## config.mk

```make
export PLATFORM = asap7
export DESIGN_NAME = mem_read_arbiter_flat
export DESIGN_NICKNAME = d
export VERILOG_FILES = /design/src/rtl/mem_read_arbiter_if.sv /design/src/rtl/mem_read_arbiter.sv /design/src/flat_wrapper.sv
export SDC_FILE = /design/constraint.sdc
export NUM_CORES = 1
export LEC_CHECK = 0
export BUFFER_PORTS_ARGS = -buffer_cell BUFx2_ASAP7_75t_R
export CORE_UTILIZATION = 35
export CORNER = TC
export DETAILED_ROUTE_END_ITERATION = 7
export PLACE_DENSITY = 0.61
export SYNTH_ARGS = -nofsm -noshare
export SYNTH_HDL_FRONTEND = slang
export SYNTH_SLANG_ARGS = --single-unit
```

## constraint.sdc

```tcl
# times in ps, capacitances in fF
create_clock -name clk -period 510 [get_ports clk]
set_input_delay 51 -clock clk [delete_from_list [all_inputs] [get_ports clk]]
set_output_delay 51 -clock clk [all_outputs]
set_load 5 [all_outputs]
```

## src/rtl/mem_read_arbiter_if.sv

```systemverilog
// mem_read_arbiter_if
// Purpose : bundles the two client read ports, the bit8mem read port and the
//           busy flag of mem_read_arbiter into one interface.
// Modports:
//   master - the arbiter: takes client requests and memory data, drives
//            client responses, memory address/readE and busy.
//   slave  - the environment: clients and memory.
// Optional: MEMARB_STATS_EN adds the 16-bit grant counters gnt_cnt0/gnt_cnt1.
interface mem_read_arbiter_if #(
  parameter int ADDR_W = 27,
  parameter int DATA_W = 32
);
  logic              req0;
  logic [ADDR_W-1:0] addr0;
  logic [DATA_W-1:0] rdata0;
  logic              rvalid0;
  logic              req1;
  logic [ADDR_W-1:0] addr1;
  logic [DATA_W-1:0] rdata1;
  logic              rvalid1;
  logic [ADDR_W-1:0] mem_address;
  logic              mem_readE;
  logic [DATA_W-1:0] mem_data;
  logic              busy;
`ifdef MEMARB_STATS_EN
  logic [15:0]       gnt_cnt0;
  logic [15:0]       gnt_cnt1;
`endif

  modport master (
    input  req0, addr0, req1, addr1, mem_data,
    output rdata0, rvalid0, rdata1, rvalid1, mem_address, mem_readE, busy
`ifdef MEMARB_STATS_EN
    , output gnt_cnt0, gnt_cnt1
`endif
  );

  modport slave (
    output req0, addr0, req1, addr1, mem_data,
    input  rdata0, rvalid0, rdata1, rvalid1, mem_address, mem_readE, busy
`ifdef MEMARB_STATS_EN
    , input gnt_cnt0, gnt_cnt1
`endif
  );
endinterface

```

## src/rtl/mem_read_arbiter.sv

```systemverilog
// mem_read_arbiter
// Purpose : two-client round-robin read arbiter/sequencer for the bit8mem
//           read port. Grants one client, holds address + readE for
//           MEM_LAT+1 cycles, samples memory data and returns it with a
//           one-cycle valid pulse.
// Ports   :
//   clk    - system clock, rising edge
//   reset  - asynchronous, active-high reset
//   io_bus - mem_read_arbiter_if.master (client req/addr/rdata/rvalid x2,
//            mem_address, mem_readE, mem_data, busy)
// Optional: `define MEMARB_STATS_EN to add saturating grant counters
//           gnt_cnt0/gnt_cnt1 on the interface.
//
// state   | meaning
// S_IDLE  | arbitrate; latch granted address
// S_ISSUE | readE high, load latency counter
// S_WAIT  | readE high, count down remaining latency
// S_RESP  | sample mem_data into granted client, pulse its rvalid
module mem_read_arbiter #(
  parameter int ADDR_W  = 27,
  parameter int DATA_W  = 32,
  parameter int MEM_LAT = 1
) (
  input  logic                clk,
  input  logic                reset,
  mem_read_arbiter_if.master  io_bus
);

  typedef enum logic [1:0] {
    S_IDLE  = 2'd0,
    S_ISSUE = 2'd1,
    S_WAIT  = 2'd2,
    S_RESP  = 2'd3
  } state_t;

  localparam logic [3:0] LP_LAT = 4'(MEM_LAT);

  state_t            r_state;
  state_t            w_next;
  logic [3:0]        r_cnt;
  logic              r_gnt_id;
  logic              r_last;
  logic [ADDR_W-1:0] r_addr;
  logic [DATA_W-1:0] r_rdata0;
  logic [DATA_W-1:0] r_rdata1;
  logic              r_rvalid0;
  logic              r_rvalid1;
  logic              w_grant;
  logic              w_gnt_id;
  logic              w_readE;

  always_ff @(posedge clk or posedge reset) begin
    if (reset) r_state <= S_IDLE;
    else       r_state <= w_next;
  end

  always_comb begin
    w_next   = r_state;
    w_grant  = 1'b0;
    w_gnt_id = 1'b0;
    w_readE  = 1'b0;
    case (r_state)
      S_IDLE: begin
        if (io_bus.req0 || io_bus.req1) begin
          w_grant = 1'b1;
          // On a tie the client that was not served last wins.
          if (io_bus.req0 && io_bus.req1) w_gnt_id = ~r_last;
          else                            w_gnt_id = io_bus.req1;
          w_next = S_ISSUE;
        end
      end
      S_ISSUE: begin
        w_readE = 1'b1;
        w_next  = (LP_LAT == 4'd0) ? S_RESP : S_WAIT;
      end
      S_WAIT: begin
        w_readE = 1'b1;
        if (r_cnt <= 4'd1) w_next = S_RESP;
      end
      S_RESP:  w_next = S_IDLE;
      default: w_next = S_IDLE;
    endcase
  end

  always_ff @(posedge clk or posedge reset) begin
    if (reset) begin
      r_cnt     <= 4'd0;
      r_gnt_id  <= 1'b0;
      r_last    <= 1'b1;
      r_addr    <= '0;
      r_rdata0  <= '0;
      r_rdata1  <= '0;
      r_rvalid0 <= 1'b0;
      r_rvalid1 <= 1'b0;
    end else begin
      r_rvalid0 <= 1'b0;
      r_rvalid1 <= 1'b0;
      if (w_grant) begin
        r_addr   <= w_gnt_id ? io_bus.addr1 : io_bus.addr0;
        r_gnt_id <= w_gnt_id;
        r_last   <= w_gnt_id;
      end
      if (r_state == S_ISSUE)     r_cnt <= LP_LAT;
      else if (r_state == S_WAIT) r_cnt <= r_cnt - 4'd1;
      if (r_state == S_RESP) begin
        if (r_gnt_id) begin
          r_rdata1  <= io_bus.mem_data;
          r_rvalid1 <= 1'b1;
        end else begin
          r_rdata0  <= io_bus.mem_data;
          r_rvalid0 <= 1'b1;
        end
      end
    end
  end

`ifdef MEMARB_STATS_EN
  logic [15:0] r_gnt_cnt0;
  logic [15:0] r_gnt_cnt1;

  always_ff @(posedge clk or posedge reset) begin
    if (reset) begin
      r_gnt_cnt0 <= 16'd0;
      r_gnt_cnt1 <= 16'd0;
    end else if (w_grant) begin
      if (w_gnt_id) begin
        if (r_gnt_cnt1 != 16'hFFFF) r_gnt_cnt1 <= r_gnt_cnt1 + 16'd1;
      end else begin
        if (r_gnt_cnt0 != 16'hFFFF) r_gnt_cnt0 <= r_gnt_cnt0 + 16'd1;
      end
    end
  end

  assign io_bus.gnt_cnt0 = r_gnt_cnt0;
  assign io_bus.gnt_cnt1 = r_gnt_cnt1;
`endif

  // mem_address simply holds the last granted address; readE alone gates the memory.
  assign io_bus.mem_address = r_addr;
  assign io_bus.mem_readE   = w_readE;
  assign io_bus.busy        = (r_state != S_IDLE);
  assign io_bus.rdata0      = r_rdata0;
  assign io_bus.rdata1      = r_rdata1;
  assign io_bus.rvalid0     = r_rvalid0;
  assign io_bus.rvalid1     = r_rvalid1;

endmodule

```

## src/flat_wrapper.sv

```systemverilog
// flat-port wrapper written by rule: the top's interface ports become plain ports
module mem_read_arbiter_flat 
#(
  parameter int ADDR_W  = 27,
  parameter int DATA_W  = 32,
  parameter int MEM_LAT = 1
)
  (clk, reset, io_bus_req0, io_bus_addr0, io_bus_req1, io_bus_addr1, io_bus_mem_data, io_bus_rdata0, io_bus_rvalid0, io_bus_rdata1, io_bus_rvalid1, io_bus_mem_address, io_bus_mem_readE, io_bus_busy);
  mem_read_arbiter_if #(.ADDR_W(ADDR_W), .DATA_W(DATA_W)) io_bus_i ();
  input  logic clk;
  input  logic reset;
  input wire logic [$bits(io_bus_i.req0)-1:0] io_bus_req0;
  input wire logic [$bits(io_bus_i.addr0)-1:0] io_bus_addr0;
  input wire logic [$bits(io_bus_i.req1)-1:0] io_bus_req1;
  input wire logic [$bits(io_bus_i.addr1)-1:0] io_bus_addr1;
  input wire logic [$bits(io_bus_i.mem_data)-1:0] io_bus_mem_data;
  output wire logic [$bits(io_bus_i.rdata0)-1:0] io_bus_rdata0;
  output wire logic [$bits(io_bus_i.rvalid0)-1:0] io_bus_rvalid0;
  output wire logic [$bits(io_bus_i.rdata1)-1:0] io_bus_rdata1;
  output wire logic [$bits(io_bus_i.rvalid1)-1:0] io_bus_rvalid1;
  output wire logic [$bits(io_bus_i.mem_address)-1:0] io_bus_mem_address;
  output wire logic [$bits(io_bus_i.mem_readE)-1:0] io_bus_mem_readE;
  output wire logic [$bits(io_bus_i.busy)-1:0] io_bus_busy;
  assign io_bus_i.req0 = io_bus_req0;
  assign io_bus_i.addr0 = io_bus_addr0;
  assign io_bus_i.req1 = io_bus_req1;
  assign io_bus_i.addr1 = io_bus_addr1;
  assign io_bus_i.mem_data = io_bus_mem_data;
  assign io_bus_rdata0 = io_bus_i.rdata0;
  assign io_bus_rvalid0 = io_bus_i.rvalid0;
  assign io_bus_rdata1 = io_bus_i.rdata1;
  assign io_bus_rvalid1 = io_bus_i.rvalid1;
  assign io_bus_mem_address = io_bus_i.mem_address;
  assign io_bus_mem_readE = io_bus_i.mem_readE;
  assign io_bus_busy = io_bus_i.busy;
  mem_read_arbiter #(.ADDR_W(ADDR_W), .DATA_W(DATA_W), .MEM_LAT(MEM_LAT)) u_core (.clk(clk), .reset(reset), .io_bus(io_bus_i));
endmodule
```

==> After elaboration in Yosys (flattened, before gate mapping) <==
Index checks and enable logic that the tools add are counted.
{ "totals": {"reg_bits": 101, "input_bits": 90, "elab_cells": 43} }
{ "op_classes": {"addsub": 1, "order_cmp": 1, "eq_ne": 5, "n_mux": 16, "n_bitwise": 2, "reduce_logical": 9} }
{ "op_table": {"columns": ["op", "count"], "rows": [
  ["two-way mux 27 bit", 1],
  ["two-way mux 1 bit", 10],
  ["two-way mux 4 bit", 2],
  ["one-hot mux 2 bit (4 select lines)", 1],
  ["AND reduction 2 bit", 3],
  ["== test 2 bit (second input constant)", 2],
  ["less-or-equal comparator 4 x 1 -> 1 bit (second input constant)", 1],
  ["two-way mux 2 bit", 2],
  ["!= test 2 x 1 -> 1 bit (second input constant)", 2],
  ["nonzero test 2 bit", 2],
  ["subtractor 4 x 1 -> 4 bit (second input constant)", 1],
  ["== test 2 x 1 -> 1 bit (second input constant)", 1],
  ["zero test 2 bit", 1],
  ["inverter 1 bit", 2],
  ["OR reduction 2 bit", 1],
  ["logical AND 1 bit", 1],
  ["logical OR 1 bit", 1]
]} }

==> Longest topological paths before layout <==
{ "logic_depth": {"ltp_word": 5, "depth_mapped": 8, "mapped_depth_nobuf": 5} }

==> Worst setup path after synthesis <==
Ideal clock, no wire load.
{ "synth_timing": {"path_kind": "register -> register", "startpoint": "register u_core.r_state[1]", "endpoint": "register u_core.r_addr[10] (netlist: u_core.io_bus.mem_address[10])", "t_arrival_ps": 247.2, "slack_ps": 254.3, "stages_incl_launch_ff": 8, "path_buffers": 3, "period_less_slack_ps": 255.7, "path_cell_list": "DFFASRHQNx1 BUFx6f AND2x4 OA211x2 BUFx6f BUFx6f OR3x1 OA211x2"} }
{ "synth_between": {"elab_chain_len": 3, "elab_cells_between_ends": 4, "cone_classes": "3 x mux; 1 x reduce/logical"} }
{ "synth_lines": {"columns": ["item", "line_no", "rtl"], "rows": [
  ["start: declaration", "mem_read_arbiter.sv:38", "state_t r_state;"],
  ["start signal: assignment", "mem_read_arbiter.sv:54", "else r_state <= w_next;"],
  ["zero test 2 bit *", "mem_read_arbiter.sv:62", "case (r_state)"],
  ["two-way mux 1 bit", "mem_read_arbiter.sv:62", null],
  ["two-way mux 27 bit", "mem_read_arbiter.sv:99", "r_addr <= w_gnt_id ? io_bus.addr1 : io_bus.addr0;"],
  ["end signal: assignment", "mem_read_arbiter.sv:99", null],
  ["end: declaration", "mem_read_arbiter.sv:43", "logic [ADDR_W-1:0] r_addr;"]
]} }
Mark *: on every way between the ends. The rest lies on a longest branch, timed or not.
A chain may end at the register's enable or synchronous reset.

==> Worst setup path after layout <==
{ "layout_timing": {"startpoint": "register u_core.r_state[0]", "endpoint": "register u_core.r_addr[24] (netlist: u_core.io_bus.mem_address[24])"} }
The elaborated chain is that of the path after synthesis.

==> metrics.txt <==
# TYPE chip_impl_metric gauge
chip_impl_metric{name="number_of_detailed_route_iterations_in_the_first_pass",unit=""} 4
chip_impl_metric{name="first_pass_grt_wire_length",unit="um"} 2501
chip_impl_metric{name="final-setup-viol-count",unit=""} 0
chip_impl_metric{name="post_cts.repair.setup_buffers",unit=""} 0
chip_impl_metric{name="wl_m4",unit="um"} 177
chip_impl_metric{name="yosysSeqAreaShare",unit="%"} 55.32
chip_impl_metric{name="synth_cell_type_count",unit=""} 24
chip_impl_metric{name="clock_sinks",unit=""} 101
chip_impl_metric{name="worst_clock_skew",unit="ps"} 4.904
chip_impl_metric{name="antenna_violating_nets_post_route",unit=""} 0
chip_impl_metric{name="clk_transition_reported_paths",unit="ps"} 31
chip_impl_metric{name="timing_worst_slew_pin_value",unit="ps"} 254.7
chip_impl_metric{name="hold_viol",unit=""} 0
chip_impl_metric{name="cts_max_level",unit=""} 3
chip_impl_metric{name="powerDensity",unit="mW/mm^2"} 14980
chip_impl_metric{name="place_inst",unit=""} 836
chip_impl_metric{name="final_layout_size_suffix_gt1_share",unit="%"} 49.47
chip_impl_metric{name="vdd.ir_drop.worst",unit="mV"} 2.878
chip_impl_metric{name="die_h",unit="um"} 16.06
chip_impl_metric{name="dp.final_hpwl",unit="um"} 1178
chip_impl_metric{name="first_global_vias",unit=""} 4884
chip_impl_metric{name="m3WireLength",unit="um"} 708
chip_impl_metric{name="final_core_util",unit="%"} 46.20
chip_impl_metric{name="cap_violations",unit=""} 0
chip_impl_metric{name="cts_made_buffers",unit=""} 9
chip_impl_metric{name="overall_die_area",unit="um^2"} 258.0
chip_impl_metric{name="grt_usage",unit="%"} 7.517
chip_impl_info{name="endpoint_kind",value="flip-flop"} 1
chip_impl_metric{name="pin_count_of_the_biggest_net_entering_global_routing",unit=""} 82
chip_impl_info{name="cpLargestDelayFamily",value="compound AO/OA/AOI/OAI gates"} 1
chip_impl_info{name="clk_root_buffer_cell",value="BUFx4"} 1
chip_impl_info{name="outcome",value="completed"} 1
chip_impl_metric{name="worst_path_largest_cell_delay",unit="ps"} 109
chip_impl_metric{name="ctsLongestPathBuffers",unit=""} 2
chip_impl_metric{name="fin_cells",unit=""} 852
chip_impl_metric{name="cp_data_required_time",unit="ps"} 572
chip_impl_metric{name="drt-wirelength-per-cell",unit="um"} 1.892
chip_impl_metric{name="die-width",unit="um"} 16.06
chip_impl_metric{name="flow.area_growth_from_synthesis",unit="%"} 28.57
chip_impl_info{name="worst_path_max_delay_cell",value="DFFASRHQNx1"} 1
chip_impl_info{name="min_delay_worst_endpoint",value="u_core.io_bus.rdata0[17]"} 1
chip_impl_metric{name="async_flop_share",unit="%"} 100.0
chip_impl_info{name="synth.area.top_cells",value="DFFASRHQNx1, OA21x2, OR2x2"} 1
chip_impl_metric{name="post_synthesis_cell_area",unit="um^2"} 69.21
chip_impl_info{name="hp-class",value="in2reg"} 1
chip_impl_metric{name="buffer_ports.inserted",unit=""} 184
chip_impl_metric{name="period_share",unit="%"} 67.16
chip_impl_metric{name="drv_slew",unit=""} 0
chip_impl_metric{name="timing.critical_path.arrival",unit="ps"} 405
chip_impl_info{name="path_cells",value="AND2x4, INVx4, AO21x2, OR3x1, OA211x2"} 1
chip_impl_metric{name="path_max_fanout",unit=""} 56
chip_impl_metric{name="viasPerCell",unit=""} 6.055
chip_impl_metric{name="global_route.overflow_total",unit=""} 0
chip_impl_metric{name="routed_wirelength",unit="um"} 1612
chip_impl_info{name="startpoint_type",value="flip-flop"} 1
chip_impl_info{name="route.top_layer_used",value="M5"} 1
chip_impl_metric{name="reg2reg_slack",unit="ps"} 167
chip_impl_metric{name="drc",unit=""} 0
chip_impl_metric{name="critical_path_buf_inv_count",unit=""} 1
chip_impl_metric{name="num_vias",unit=""} 5159
chip_impl_metric{name="yosys_warnings",unit=""} 1
chip_impl_metric{name="power.static_leakage",unit="nW"} 61.50
chip_impl_info{name="r2r-start",value="u_core.r_state[0]"} 1
chip_impl_info{name="cts_tree",value="built"} 1
chip_impl_metric{name="starting_density",unit="%"} 35.94
chip_impl_metric{name="worstRegToRegCells",unit=""} 5
chip_impl_info{name="synth_ff_type",value="DFFASRHQNx1"} 1
chip_impl_metric{name="initialDrtViolationCount",unit=""} 117
chip_impl_info{name="worstHoldStart",value="io_bus_mem_data[17]"} 1
chip_impl_metric{name="finish.net_count",unit=""} 835
chip_impl_metric{name="io-pin-count",unit=""} 185
chip_impl_metric{name="ys_ff_latch",unit=""} 101
chip_impl_info{name="most_instantiated_cells_after_synthesis",value="INVx1, DFFASRHQNx1, OA21x2"} 1
chip_impl_metric{name="globalplace.congestion",unit=""} 0.5651
chip_impl_metric{name="insertion_delay",unit="ps"} 67
chip_impl_metric{name="fin_tns_setup",unit="ps"} 0
chip_impl_info{name="synth_top_cell_by_area",value="DFFASRHQNx1"} 1
chip_impl_metric{name="postCtsHoldBufs",unit=""} 0
chip_impl_metric{name="post_synth_inst_count",unit=""} 474
chip_impl_metric{name="slew_headroom",unit="%"} 20.40
chip_impl_metric{name="standard_cell_core_area",unit="um^2"} 192.6
chip_impl_info{name="regToRegEndpoint",value="u_core.io_bus.mem_address[24]"} 1
chip_impl_metric{name="netlist.area_leader.share",unit="%"} 55.32
chip_impl_metric{name="diodes",unit=""} 0
chip_impl_metric{name="rows",unit=""} 51
chip_impl_metric{name="synth.avg_cell_area",unit="um^2"} 0.1460
chip_impl_metric{name="wl_m2",unit="um"} 612
chip_impl_info{name="unrepaired_setup_endpoints_after_global_routing",value="false"} 1
chip_impl_metric{name="top_achievable_clock_speed",unit="MHz"} 2919
chip_impl_metric{name="hold_crit_depth",unit=""} 3
chip_impl_info{name="setup.worst_path.class",value="reg2reg"} 1
chip_impl_metric{name="post_cts.resized_instances",unit=""} 0
chip_impl_metric{name="timing.final.crit_period",unit="ps"} 342.5
chip_impl_info{name="yosys.cell_count.top_type",value="INVx1"} 1
[cell type report]
cell class	count	area [um^2]
flip-flops and latches	101	38.29
clock buffers	11	1.166
repair buffers	189	13.85
fillers	1019	103.6
multi-input cells	238	23.20
tie cells	101	4.418
well taps	102	2.974
clock inverters	5	0.4228
inverters	105	4.666
[metal layers]
metal	GRT usage, %	up-vias
M1	-	1934
M2	16.81	2764
M3	13.40	353
M4	3.193	108
M5	4.001	0
M6	0	0
M7	0	-
[worst max-delay path by stage]
stage,start,end,slack (ps),cells after the start
final,u_core.r_state[0],u_core.io_bus.mem_address[24],167,5
after global routing,u_core.r_state[0],u_core.io_bus.mem_address[8],160,5
after CTS,u_core.r_state[0],u_core.io_bus.mem_address[22],174,5
after detailed placement,u_core.r_state[0],u_core.io_bus.mem_address[22],181,5
after global placement,u_core.r_state[0],u_core.io_bus.mem_address[16],188,5
after floorplan,reset,u_core.r_last,74,1
[layout by cell type (no fill, tap or decap)]
master	instances
AO211x2	1
BUFx3	5
INVx3	3
OA211x2	28
TIEHIx1	101
AND2x4	1
AO32x1	2
OR2x2	64
NAND3x1	1
AO21x2	1
AO21x1	8
INVx1	103
XOR2x2	2
AND4x1	3
BUFx4	9
NOR2x1	1
OR3x1	57
INVx4	3
BUFx8	1
DFFASRHQNx1	101
XNOR2x2	1
INVx5	1
AND2x2	1
BUFx2	185
AND3x1	1
NAND2x1	1
OA21x2	65
[where the power goes]
part / internal, mW / switching [mW] / total [mW]
registers: 0.415 / 0.0462 / 0.462
clock network: 0.0452 / 0.0797 / 0.125
logic: 0.312 / 0.434 / 0.746
total: 0.772 / 0.560 / 1.33
[metrics by stage]
step	area, um^2	power, mW	setup WS, ps	hold slack (ps)
4_1_cts	88.98	1.342	174.4	14.30
2_1_floorplan	73.59	1.068	73.88	72.33
6_report	88.98	1.333	167.5	16.81
3_5_place_dp	87.39	1.220	181.3	72.08
5_1_grt	88.98	1.379	159.8	10.85
3_3_place_gp	87.39	1.214	188.2	71.91
[tightest hold or removal path, cell delays in order]
cell and delay, ps:
BUFx2 16, OR2x2 22, OA21x2 15
[sequential cells by signal (all words and copies together), names as in the netlist]
register	cells
u_core.r_gnt_id	1
u_core.r_last	1
u_core.io_bus.mem_address	27
u_core.r_cnt	4
u_core.io_bus.rdata0	32
u_core.io_bus.rvalid1	1
u_core.io_bus.rvalid0	1
u_core.r_state	2
u_core.io_bus.rdata1	32
[logic make-up (layout without fill, tap and decap cells)]
| group | Yosys count | in the layout | share of synthesized area, % |
|---|---|---|---|
| buffers and inverters | 134 | 310 | 11.10 |
| XOR/XNOR | 3 | 3 | 0.6952 |
| flip-flops | 101 | 101 | 55.32 |
| other | 1 | 101 | 0.06320 |
| AND/OR/NAND/NOR | 130 | 130 | 16.68 |
| AO/OA/AOI/OAI | 105 | 105 | 16.14 |
(Power assumes the default switching activity.)
